`config.mk`:
```
export PLATFORM = ihp-sg13g2
export DESIGN_NAME = spi_adc_responder
export DESIGN_NICKNAME = d
export VERILOG_FILES = /design/src/rtl/spi_adc_responder.sv
export SDC_FILE = /design/constraint.sdc
export NUM_CORES = 1
export LEC_CHECK = 0
export BUFFER_PORTS_ARGS = -buffer_cell sg13g2_buf_1
export CAP_MARGIN = 30
export CORE_MARGIN = 22
export CORE_UTILIZATION = 40
export DETAILED_ROUTE_END_ITERATION = 7
export PLACE_DENSITY = 0.71
export SLEW_MARGIN = 20
export SYNTH_ARGS = -nofsm -noshare
export SYNTH_HDL_FRONTEND = slang
export SYNTH_SLANG_ARGS = --single-unit
```
`constraint.sdc`:
```
create_clock -name clk -period 3.8 [get_ports clk]
set_clock_uncertainty 0.2 [all_clocks]
set_input_delay 0 -clock clk [delete_from_list [all_inputs] [get_ports clk]]
set_output_delay 0 -clock clk [all_outputs]
set_load 0.02 [all_outputs]
```
`src/rtl/spi_adc_responder.sv`:
```
// SPI responder emulating a 12-bit serial ADC: serves {lead zeros, sample, tail}
// on miso and captures the master's mosi word, all from oversampled SPI pins.
module spi_adc_responder #(
  parameter int FRAME_BITS  = 16,
  parameter int LEAD_ZEROS  = 4,
  parameter int DATA_W      = 12,
  parameter int SYNC_STAGES = 2
) (
  input  logic                  clk,
  input  logic                  reset,
  input  logic                  cs,
  input  logic                  sck,
  input  logic                  mosi,
  input  logic [DATA_W-1:0]     sample_in,
  output logic                  miso,
  output logic                  busy,
  output logic [FRAME_BITS-1:0] rx_data,
  output logic                  frame_done,
  output logic                  short_frame
);

  localparam int TAIL  = FRAME_BITS - LEAD_ZEROS - DATA_W;
  localparam int CNT_W = $clog2(FRAME_BITS + 1);

  typedef enum logic {
    IDLE   = 1'b0,
    ACTIVE = 1'b1
  } state_t;

  // Handshake: none; cs frames a transfer, sck edges carry bits. Actions fire on
  // synchronized edges, SYNC_STAGES+1 clk cycles after the pin edge.

  logic [SYNC_STAGES-1:0] cs_sync;
  logic [SYNC_STAGES-1:0] sck_sync;
  logic [SYNC_STAGES-1:0] mosi_sync;
  logic                   cs_d;
  logic                   sck_d;

  logic cs_s;
  logic sck_s;
  logic mosi_s;
  logic cs_rise;
  logic cs_fall;
  logic sck_rise;
  logic sck_fall;

  state_t                state;
  logic [CNT_W-1:0]      tx_cnt;
  logic [CNT_W-1:0]      rx_cnt;
  logic [FRAME_BITS-2:0] tx_shift;
  logic [FRAME_BITS-1:0] rx_shift;
  logic [FRAME_BITS-1:0] tx_load;

  // Synchronizers reset to 0 so a cs held low through reset never looks like a fall.
  always_ff @(posedge clk) begin
    if (reset) begin
      cs_sync   <= '0;
      sck_sync  <= '0;
      mosi_sync <= '0;
      cs_d      <= 1'b0;
      sck_d     <= 1'b0;
    end else begin
      cs_sync   <= (cs_sync << 1) | SYNC_STAGES'(cs);
      sck_sync  <= (sck_sync << 1) | SYNC_STAGES'(sck);
      mosi_sync <= (mosi_sync << 1) | SYNC_STAGES'(mosi);
      cs_d      <= cs_sync[SYNC_STAGES-1];
      sck_d     <= sck_sync[SYNC_STAGES-1];
    end
  end

  assign cs_s     = cs_sync[SYNC_STAGES-1];
  assign sck_s    = sck_sync[SYNC_STAGES-1];
  assign mosi_s   = mosi_sync[SYNC_STAGES-1];
  assign cs_rise  = cs_s & ~cs_d;
  assign cs_fall  = ~cs_s & cs_d;
  assign sck_rise = sck_s & ~sck_d;
  assign sck_fall = ~sck_s & sck_d;

  assign tx_load = FRAME_BITS'(sample_in) << TAIL;

  // The MSB goes straight to miso, so tx_shift only keeps the bits still to send.
  always_ff @(posedge clk) begin
    if (reset) begin
      state       <= IDLE;
      tx_cnt      <= '0;
      rx_cnt      <= '0;
      tx_shift    <= '0;
      rx_shift    <= '0;
      rx_data     <= '0;
      miso        <= 1'b0;
      busy        <= 1'b0;
      frame_done  <= 1'b0;
      short_frame <= 1'b0;
    end else begin
      frame_done  <= 1'b0;
      short_frame <= 1'b0;
      case (state)
        IDLE: begin
          miso <= 1'b0;
          busy <= 1'b0;
          if (cs_fall) begin
            state    <= ACTIVE;
            tx_shift <= tx_load[FRAME_BITS-2:0];
            miso     <= tx_load[FRAME_BITS-1];
            tx_cnt   <= '0;
            rx_cnt   <= '0;
            busy     <= 1'b1;
          end
        end
        ACTIVE: begin
          // cs edges win; an sck edge in the same cycle is dropped.
          if (cs_rise) begin
            state <= IDLE;
            busy  <= 1'b0;
            miso  <= 1'b0;
            if (rx_cnt == CNT_W'(FRAME_BITS)) begin
              rx_data    <= rx_shift;
              frame_done <= 1'b1;
            end else begin
              short_frame <= 1'b1;
            end
          end else if (sck_rise) begin
            if (rx_cnt < CNT_W'(FRAME_BITS)) begin
              rx_shift <= {rx_shift[FRAME_BITS-2:0], mosi_s};
              rx_cnt   <= rx_cnt + 1'b1;
            end
          end else if (sck_fall) begin
            if (tx_cnt < CNT_W'(FRAME_BITS - 1)) begin
              miso     <= tx_shift[FRAME_BITS-2];
              tx_shift <= tx_shift << 1;
              tx_cnt   <= tx_cnt + 1'b1;
            end else begin
              miso <= 1'b0;
            end
          end
        end
        default: state <= IDLE;
      endcase
    end
  end

endmodule

```
### Word-level counts from Yosys, hierarchy flattened

Cells that the tools add are included.

| word-level totals | value |
|---|---|
| flip-flop bits (word level) | 70 |
| bits of input ports | 17 |
| output and inout port bits | 20 |
| word-level logic and storage cells | 77 |

| operators by class | value |
|---|---|
| add/subtract/negate cells | 2 |
| $lt $le $gt $ge | 2 |
| equality and inequality tests | 11 |
| muxes and demuxes | 28 |
| bitwise logic cells | 13 |
| reduce and logical (&&, ||, !) cells | 6 |

Operator list:

| kind | number |
|---|---|
| $mux 15 | 5 |
| $mux 5 | 8 |
| $pmux 15 s2 | 1 |
| $pmux 5 s2 | 2 |
| $ne 2x2->1 const B | 6 |
| $add 5x1->5 const B | 2 |
| $mux 1 | 9 |
| $reduce_and 4->1 | 2 |
| $ne 3x3->1 const B | 2 |
| $not 1->1 | 6 |
| $or 2x1->2 | 3 |
| $pmux 1 s2 | 3 |
| $eq 5x5->1 const B | 1 |
| $lt 5x4->1 const B | 1 |
| $lt 5x5->1 const B | 1 |
| $reduce_and 5->1 | 1 |
| $and 1x1->1 | 4 |
| $ne 2x1->1 const B | 2 |
| $reduce_and 3->1 | 1 |
| $reduce_or 3->1 | 1 |
| $reduce_and 2->1 | 1 |

### Logic depth before layout (Yosys ltp)

Gate-level depths: netlist of run 1.

| logic depth | value |
|---|---|
| depth in word-level cells | 6 |
| depth in mapped cells | 6 |
| gate-level depth less buffers | 4 |

### Worst setup path before layout of run 1

Ideal clock, no wire load.

| timing | value |
|---|---|
| kind | register to register |
| from | register state |
| to | register tx_shift[10] |
| library setup time | 0.133 ns |
| arrival time | 1.027 ns |
| data required time | 3.467 ns |
| setup slack | 2.440 ns |
| cell stages (with the launch flop) | 7 |
| path buffers | 2 |
| period minus slack after synthesis | 1.360 ns |
| cells stage by stage | dfrbpq_1 inv_16 or4_1 buf_4 o21ai_1 buf_8 a221oi_1 |

| on the way | value |
|---|---|
| longest elaborated chain between the ends | 3 |
| elaborated cells between the ends (all ways) | 8 |
| classes of those cells | eq/ne (5); mux (1); bitwise (1); reduce/logical (1) |

Ends and longest elaborated chain:

| element | line | text |
|---|---|---|
| start, declared | 47 | `state_t state;` |
| start signal, assigned | 84 | `state <= IDLE;` |
| start signal, assigned | 102 | `state <= ACTIVE;` |
| start signal, assigned | 113 | `state <= IDLE;` |
| $not 1->1 | n/a |  |
| $ne 2x2->1 (no line) | n/a |  |
| $reduce_and 5->1 (no line) | n/a |  |
| end signal, assigned | 103 | `tx_shift <= tx_load[FRAME_BITS-2:0];` |
| end signal, assigned | 130 | `tx_shift <= tx_shift << 1;` |
| end, declared | 50 | `logic [FRAME_BITS-2:0] tx_shift;` |

Parallel ways exist; a longest one is shown, timed or not.
A chain may end at the register's enable or synchronous reset.

### Worst setup path after layout of run 1

| timing | value |
|---|---|
| from | register state |
| to | register tx_shift[3] |

Same word-level chain as after synthesis.

==> results by group, run 1 <==
Routing
  – Detailed Routing Iterations Pass 1: 4
  – Mean number of vias per cell: 5.283
  – DRT antenna net count: 0
  – Vias: roughly 2600
  – Final wirelength: between 9000 and 10000 um
  – Drt drc: 0
  – Avg WL per Cell: ~19 um
  – DRT iter0 DRCs: 109

Global route
  – Initial antenna violation count: 0
  – First-pass GRT wire length: roughly 16000 um
  – GRT Util Overall: between 5 and 6%
  – Largest net degree at the start of global routing: 17
  – Vias in the first global route: around 2800
  – Grt total ovfl: 0

STA
  – Fin crit share: a little under three fifths
  – Setup_tns: 0 ps
  – RSZ-0062 raised after global routing: false
  – Max-Slew Margin vs Limit: a little under nine tenths
  – Final Hold Vio Count: 0
  – Worst Tran Pin Value: 366.9 ps
  – Slew Limit Fails: 0
  – Max-fanout violation count: 1
  – Setup Viol. Count Final: 0
  – Tmin final: between 2000 and 2500 ps
  – Fmax: between 400 and 500 MHz

Placement
  – Port Buffers: 36
  – Dpl hpwl: 7051 um
  – Final Wtd Congestion: approximately 0.5
  – Cell Area, Placed: roughly 6500 um2
  – Post-Place Cells: roughly 440

Logic synthesis
  – Synth area leader: dfrbpq_1
  – Post-synthesis compound-gate area fraction: between 10% and 20%
  – Post-synthesis mux area share: 0.3111%
  – Mapped Cells: between 300 and 400
  – Simple-gate area share of the yosys netlist: 21.56%
  – Syn Area/Cell: between 15 and 20 um2
  – Synth Cell Area: between 5000 and 6000 um2
  – Yosys cell types: 31
  – Post-synthesis xor/xnor area fraction: 0%
  – Yosys top cell area share: around three fifths
  – Register area share after synthesis: just under 60%
  – Main combinational cell family by area after synthesis: simple AND/OR/NAND/NOR gates
  – Most frequent cells after synthesis: 70 x dfrbpq_1, 58 x nand2_1, 48 x a21oi_1
  – Most common cell in the netlist: dfrbpq_1
  – Yosys reg bits: 70
  – Synth Flop Type: dfrbpq_1
  – Ys Warns: 1
  – Main area contributors after synthesis: dfrbpq_1 59%, a21oi_1 7.5%, nand2_1 7.2%, nand2b_1 4.4%, o21ai_1 3.3%

Final layout
  – Design area: about 7500 um2
  – Fillers: 790
  – Share of cells above drive strength 1: ~5.0%
  – Multi-input gate area: 2072 um2
  – Layout Cells excl Fill: between 400 and 500
  – # diodes: 0
  – Final net count: around 510
  – Area grow syn2layout: 29.40%
  – Register area: between 3000 and 4000 um2

Floorplan
  – Num rows: 31
  – Die height: 164.7 um
  – TAP cells: 0
  – Die Wd: 164.7 um
  – Core area: about 14000 um2
  – DIE AREA: between 20000 and 30000 um2
  – Starting density of the core: just over 40%
  – IO Pins: 37

Pwr
  – P_leak: around 450 nW
  – Pwr/cell area: between 200 and 250 nW/um2
  – Power after layout: around 1.6 mW
  – Worst VDD drop: roughly 0.0030 V

Min path
  – Hold Startpoint: sck_sync[0]$_SDFF_PP0_
  – Min-delay worst type: reg -> reg

Worst setup path
  – Setup CP Type: reg -> reg
  – Worst EP required: roughly 3800 ps
  – Reg2reg start: state$_SDFF_PP0_
  – Worst-path maximum fanout: 8
  – CP endpoint kind: flip-flop
  – Crit path launch type: flip-flop
  – CP arrival: 2120 ps
  – Critical path launch point: state$_SDFF_PP0_

Job
  – Max cap viols: 0

CTS
  – # hold bufs at CTS: 34
  – Clock sinks: 70
  – CTS tree: built
  – Reg clk slew, reported paths: 30 ps
  – Post-CTS Resized: 0
  – Total CTS buffers: 17
  – Skew-Pair Late Insertion Delay: 330 ps
  – CTS root buf: buf_4
  – CTS H-tree depth: 4
  – Post-CTS setup buffers: 0
  – Clock tree buffer depth: 2

Status
  – Failing checks: fanout limit
  – Status: finished with violations
## metal layers
metal	vias up	share of wire (%)	wire length (um)	track usage, %
Metal3	48	42	4063	8.075
Metal5	-	0	0	0
Metal2	1147	54	5214	13.59
Metal4	0	3.3	315	0.01708
Metal1	1441	-	-	-
## power breakdown
group / internal [mW] / switching, mW
registers: 1.01 / 0.00295
clock network: 0.325 / 0.204
logic: 0.0294 / 0.0283
total: 1.36 / 0.235
## logic make-up after synthesis
kind of cell           count (synthesis)
multiplexers                           1
AND/OR/NAND/NOR                      144
flip-flops                            70
other                                  1
AO/OA/AOI/OAI                         81
buffers and inverters                 31
## placed cells by master, fill, tap and decap left out, drive strengths merged
master	instances
a21oi	48
nor4	2
inv	19
or4	3
nand3	8
and4	2
mux2	1
a221oi	11
nand4	6
tiehi	70
nand2b	29
dfrbpq	70
buf	80
a22oi	1
nor2b	10
nand2	60
dlygate4sd3	34
nor3	2
nor2	14
and2	5
nand3b	2
or3	1
o21ai	21
## path summary, 6_finish.rpt
check                                  end  slack, ps  cells after the start
setup / recovery  tx_shift[3]$_SDFFE_PP0P_       1690                      7
hold / removal      sck_sync[1]$_SDFF_PP0_         60                      1
setup reg to reg  tx_shift[3]$_SDFFE_PP0P_       1690                      7
hold reg to reg     sck_sync[1]$_SDFF_PP0_         60                      1
## sequential cells by signal, indices dropped and copies added, names as in the netlist
| register | flops |
|---|---|
| sck_sync | 2 |
| rx_data | 16 |
| cs_sync | 2 |
| busy | 1 |
| frame_done | 1 |
| state | 1 |
| tx_shift | 15 |
| tx_cnt | 5 |
| short_frame | 1 |
| rx_shift | 16 |
| mosi_sync | 2 |
| miso | 1 |
| cs_d | 1 |
| rx_cnt | 5 |
| sck_d | 1 |
## critical path, cell delays in order, from the launching register on
cell	delay, ps
dfrbpq_1	330
inv_16	50
buf_1	140
nor4_2	360
nand2_2	150
buf_1	180
a221oi_1	170
dlygate4sd3_1	410
## through the flow
stage          utilization, %  setup slack (ps)  hold WS [ps]
2_1_floorplan               -              2440        -109.9
3_3_place_gp            46.36              2107        -50.18
3_5_place_dp            46.36              2087        -50.24
4_1_cts                 53.45              1724         58.90
5_1_grt                 53.45              1559         66.10
6_report                53.45              1686         57.04
## layout make-up
class | instances | area share (%)
repair buffers | 97 | 13.42
tie cells | 70 | 6.732
clock buffers | 17 | 5.194
clock inverters | 10 | 0.7213
flip-flops and latches | 70 | 45.44
inverters | 9 | 1.034
multi-input cells | 226 | 27.46
Note: power is estimated with default switching activity, not from simulation.
==> run 2: changes to the inputs <==
clock period = 2 ns   (was 3.8 ns; I/O delays follow)
==> results by group, run 2 (synthesis gave the netlist of run 1 again) <==
Status
  – Status: finished with violations
  – Failing checks: fanout limit

Pwr
  – Worst VDD drop: ~0.0040 V
  – Power after layout: approximately 3 mW
  – Gate power share: under 10%
  – Int Pwr: 2.574 mW
  – Sw Pwr: between 0.4 and 0.5 mW
  – Clock power share: between 30% and 40%
  – Sequential fraction of design power: between 60% and 70%
  – Pwr/cell area: about 410 nW/um2
  – P_leak: around 450 nW
  – Sw frac: 14.92%

CTS
  – CTS H-tree depth: 4
  – Skew-Pair Late Insertion Delay: approximately 330 ps
  – Clock sinks: 70
  – CTS tree: built
  – Post-CTS Resized: 0
  – CTS root buf: buf_4
  – Clock tree buffer depth: 2
  – Reg clk slew, reported paths: approximately 30 ps
  – Total CTS buffers: 17

STA
  – Fin crit share: roughly 93%
  – Max-Slew Margin vs Limit: between 80% and 90%
  – Tmin final: 1866 ps
  – Final worst setup slack: between 100 and 150 ps
  – Setup_tns: 0 ps
  – Slew Limit Fails: 0
  – Final Hold Vio Count: 0
  – Worst Tran Pin Value: between 400 and 500 ps
  – Fmax: about 540 MHz
  – Setup Viol. Count Final: 0
  – Max-fanout violation count: 1
  – RSZ-0062 raised after global routing: false

Routing
  – DRT antenna net count: 0
  – Avg WL per Cell: between 15 and 20 um
  – Vias: 2560
  – DRT iter0 DRCs: 84
  – Mean number of vias per cell: between 5 and 6
  – Detailed Routing Iterations Pass 1: 4
  – Final wirelength: approximately 9100 um
  – Drt drc: 0

Final layout
  – Share of cells above drive strength 1: 5.521%
  – Register area: 3429 um2
  – # diodes: 0
  – Multi-input gate area: roughly 2100 um2
  – Layout Cells excl Fill: approximately 490
  – Commonest cells after routing, fill and taps aside: 70 x dfrbpq_1, 70 x tiehi, 65 x buf_1, 58 x nand2_1, 48 x a21oi_1
  – Area grow syn2layout: 26.04%
  – Fillers: between 800 and 900
  – Design area: 7350 um2
  – Biggest regs: rx_data x16, rx_shift x16, tx_shift x15
  – Final net count: between 400 and 500

Min path
  – Worst Hold Path EP: tx_shift[3]$_SDFFE_PP0P_
  – Min-delay worst type: in -> reg
  – Hold Path Stages: 3
  – Hold Startpoint: reset

Global route
  – GRT Util Overall: just under 5%
  – Grt total ovfl: 0
  – Largest net degree at the start of global routing: 17
  – First-pass GRT wire length: about 15000 um
  – Initial antenna violation count: 0
  – Vias in the first global route: 2671

Worst setup path
  – Worst EP required: 2010 ps
  – Slowest CP cell: dlygate4sd3_1
  – Crit path launch type: flip-flop
  – Reg2reg start: state$_SDFF_PP0_
  – Crit path cell chain: inv_16, or4_1, o21ai_1, a221oi_1, dlygate4sd3_1
  – CP arrival: ~1900 ps
  – Flop2flop setup slack: approximately 130 ps
  – RR Endpoint: tx_shift[1]$_SDFFE_PP0P_
  – Setup CP Type: reg -> reg
  – Critical Path Max Stage Delay: 420 ps
  – Worst-path maximum fanout: 7
  – CP endpoint kind: flip-flop
  – Worst R2R Path Depth: 5

Floorplan
  – Die height: roughly 160 um
  – IO Pins: 37
  – Core area: 14120 um2
  – DIE AREA: roughly 27000 um2
  – Die Wd: between 150 and 200 um
  – Num rows: 31
  – TAP cells: 0
  – Starting density of the core: between 40% and 50%

Placement
  – Post-Place Cells: ~440
  – Cell Area, Placed: 6539 um2
  – Pre-CTS setup slack: about 270 ps
  – Port Buffers: 36
  – Final Wtd Congestion: roughly 0.48
  – Dpl hpwl: 6528 um

Job
  – Max cap viols: 0
[run 2: changes by cell type in the layout (fill, tap and decap cells not counted), sizes merged]
cell         previous run  this run
buf                    80        84
dlygate4sd3            34        20
[run 2: stage by stage]
stage / utilization (%) / hold WS, ps
final: 52.06 / 55.42
after global routing: 52.06 / 53.06
after CTS: 51.79 / 39.84
after detailed placement: 46.32 / -52.36
after global placement: 46.32 / -51.67
after floorplan: - / -109.9
[run 2: final cells by class]
type	count	share of cell area, %
clock inverter	10	0.7406
multi-input combinational	226	28.19
clock buffer	17	5.332
timing repair buffer	87	11.11
sequential	70	46.66
tie	70	6.912
inverter	9	1.061
[run 2: worst max-delay path by stage]
stage	start	end	slack, ps
CTS	state$_SDFF_PP0_	tx_shift[1]$_SDFFE_PP0P_	100
global route	state$_SDFF_PP0_	tx_shift[1]$_SDFFE_PP0P_	30
floorplan	state$_SDFF_PP0_	tx_shift[4]$_SDFFE_PP0P_	640
detailed placement	state$_SDFF_PP0_	tx_shift[5]$_SDFFE_PP0P_	270
finish	state$_SDFF_PP0_	tx_shift[1]$_SDFFE_PP0P_	130
global placement	state$_SDFF_PP0_	tx_shift[10]$_SDFFE_PP0P_	340
[run 2: per-layer routing]
metal	wire [um]	up-vias	track usage, %
Metal3	4022	25	7.840
Metal5	0	-	0
Metal1	-	1415	-
Metal2	4977	1120	12.43
Metal4	119	0	0
[run 2: timing repair]
action / in CTS / in global routing
hold endpoints to repair: 28 / 0
hold buffers: 20 / 0
setup buffers: 0 / 5
setup endpoints to repair: 0 / 1
[run 2: power groups by stage]
stage | clock, mW | sequential, mW | combinational [mW]
6_report | 1.01 | 1.92 | 0.0973
5_1_grt | 1.10 | 1.92 | 0.110
4_1_cts | 1.04 | 1.92 | 0.0952
3_5_place_dp | 0 | 1.94 | 0.0726
3_3_place_gp | 0 | 1.94 | 0.0722
2_1_floorplan | 0 | 1.94 | 0.0537
[run 2: critical path: cells and delay by family (launching register included)]
kind                   cells  cell delay (ps)
AO/OA/AOI/OAI              2              440
buffers and inverters      2              470
flip-flops                 1              350
AND/OR/NAND/NOR            1              280
==> run 3: changes to the inputs <==
PLACE_DENSITY = unset   (was 0.71)
==> results by group, run 3 (synthesis gave the netlist of run 1 again) <==
Routing
  – Mean number of vias per cell: 5.126
  – Detailed Routing Iterations Pass 1: 4
  – DRT antenna net count: 0
  – DRT iter0 DRCs: 92
  – Final wirelength: 9311 um
  – Avg WL per Cell: ~19 um
  – Vias: roughly 2500
  – Drt drc: 0

STA
  – RSZ-0062 raised after global routing: false
  – Tmin final: 1836 ps
  – Worst Tran Pin Value: just over 400 ps
  – Max-Slew Margin vs Limit: roughly 84%
  – Final Hold Vio Count: 0
  – Slew Limit Fails: 0
  – Setup Viol. Count Final: 0
  – Fmax: roughly 540 MHz
  – Fin crit share: 91.79%
  – Setup_tns: 0 ps
  – Max-fanout violation count: 1
  – Hold Slack: between 50 and 60 ps

Floorplan
  – Starting density of the core: roughly 41%
  – Die height: about 160 um
  – TAP cells: 0
  – Die Wd: ~160 um
  – IO Pins: 37
  – Num rows: 31
  – DIE AREA: 27140 um2
  – Core area: about 14000 um2

Status
  – Status: finished with violations
  – Failing checks: fanout limit

Global route
  – Largest net degree at the start of global routing: 17
  – First-pass GRT wire length: ~15000 um
  – Grt total ovfl: 0
  – Vias in the first global route: ~2700
  – GRT Util Overall: under 10%
  – Initial antenna violation count: 0

Worst setup path
  – Worst EP required: roughly 2000 ps
  – CP endpoint kind: flip-flop
  – Reg2reg start: state$_SDFF_PP0_
  – Worst-path maximum fanout: 8
  – CP arrival: 1840 ps
  – Flop2flop setup slack: ~160 ps
  – Setup CP Type: reg -> reg
  – Critical path launch point: state$_SDFF_PP0_
  – Crit path launch type: flip-flop

CTS
  – CTS H-tree depth: 4
  – Skew-Pair Late Insertion Delay: about 330 ps
  – Total CTS buffers: 17
  – Clock sinks: 70
  – Reg clk slew, reported paths: 30 ps
  – Clock tree buffer depth: 2
  – CTS tree: built
  – CTS root buf: buf_4
  – Post-CTS Resized: 0

Placement
  – Dpl hpwl: approximately 6900 um
  – Post-Place Cells: 440
  – Port Buffers: 36
  – Final Wtd Congestion: between 0.4 and 0.5

Final layout
  – Fillers: 809
  – # diodes: 0
  – Commonest cells after routing, fill and taps aside: 70 x dfrbpq_1, 70 x tiehi, 67 x buf_1, 58 x nand2_1, 48 x a21oi_1
  – Biggest regs: rx_data x16, rx_shift x16, tx_shift x15
  – Area grow syn2layout: 26.98%
  – Layout Cells excl Fill: 493
  – Final net count: approximately 500
  – Fin util: between 50% and 60%
  – Share of cells above drive strength 1: between 5 and 6%

Min path
  – Hold Startpoint: sck_sync[0]$_SDFF_PP0_
  – Min-delay worst type: reg -> reg

Pwr
  – P_leak: roughly 450 nW
  – Worst VDD drop: 0.005802 V
  – Pwr/cell area: approximately 410 nW/um2

Job
  – Max cap viols: 0
run 3: metrics by stage:
| step | power, mW | worst slack (ps) | area (um2) |
|---|---|---|---|
| after floorplan | 1.989 | 640.2 | 6332 |
| after global placement | 2.010 | 344.9 | 6559 |
| after detailed placement | 2.011 | 298.2 | 6559 |
| after CTS | 3.042 | 49.84 | 7381 |
| after global routing | 3.112 | 108.6 | 7405 |
| final | 3.017 | 164.1 | 7405 |
run 3: what timing repair did:
action	CTS	global route
hold buffers	23	0
hold endpoints to repair	31	0
setup endpoints to repair	0	1
setup buffers	0	3
run 3: worst paths after layout:
path | end | cells past startpoint
max | tx_shift[0]$_SDFFE_PP0P_ | 7
min | sck_sync[1]$_SDFF_PP0_ | 1
max reg2reg | tx_shift[0]$_SDFFE_PP0P_ | 7
min reg2reg | sck_sync[1]$_SDFF_PP0_ | 1
run 3: where the power goes:
group          total, mW  switching (mW)  internal [mW]
clock network      0.997           0.380          0.616
logic              0.102          0.0535         0.0486
registers           1.92         0.00611           1.91
run 3: final cells by class:
| type | instances | area, um2 | area share (%) |
|---|---|---|---|
| tie cells | 70 | 508.0 | 6.861 |
| multi-input cells | 226 | 2072 | 27.98 |
| inverters | 9 | 78.02 | 1.054 |
| clock buffers | 17 | 391.9 | 5.293 |
| clock inverters | 10 | 54.43 | 0.7351 |
| repair buffers | 91 | 870.9 | 11.76 |
| flip-flops and latches | 70 | 3429 | 46.31 |
run 3: critical path, stage by stage, from the launching register on:
cell and delay (ps):
dfrbpq_1 360, inv_16 50, or4_1 290, o21ai_1 120, buf_2 120, buf_1 110, o21ai_1 80, dlygate4sd3_1 380
run 3: routing by layer:
| metal | GRT usage [%] | routed length, um |
|---|---|---|
| Metal2 | 12.02 | 5143 |
| Metal3 | 8.258 | 4078 |
| Metal4 | 0 | 89 |
| Metal5 | 0 | 0 |
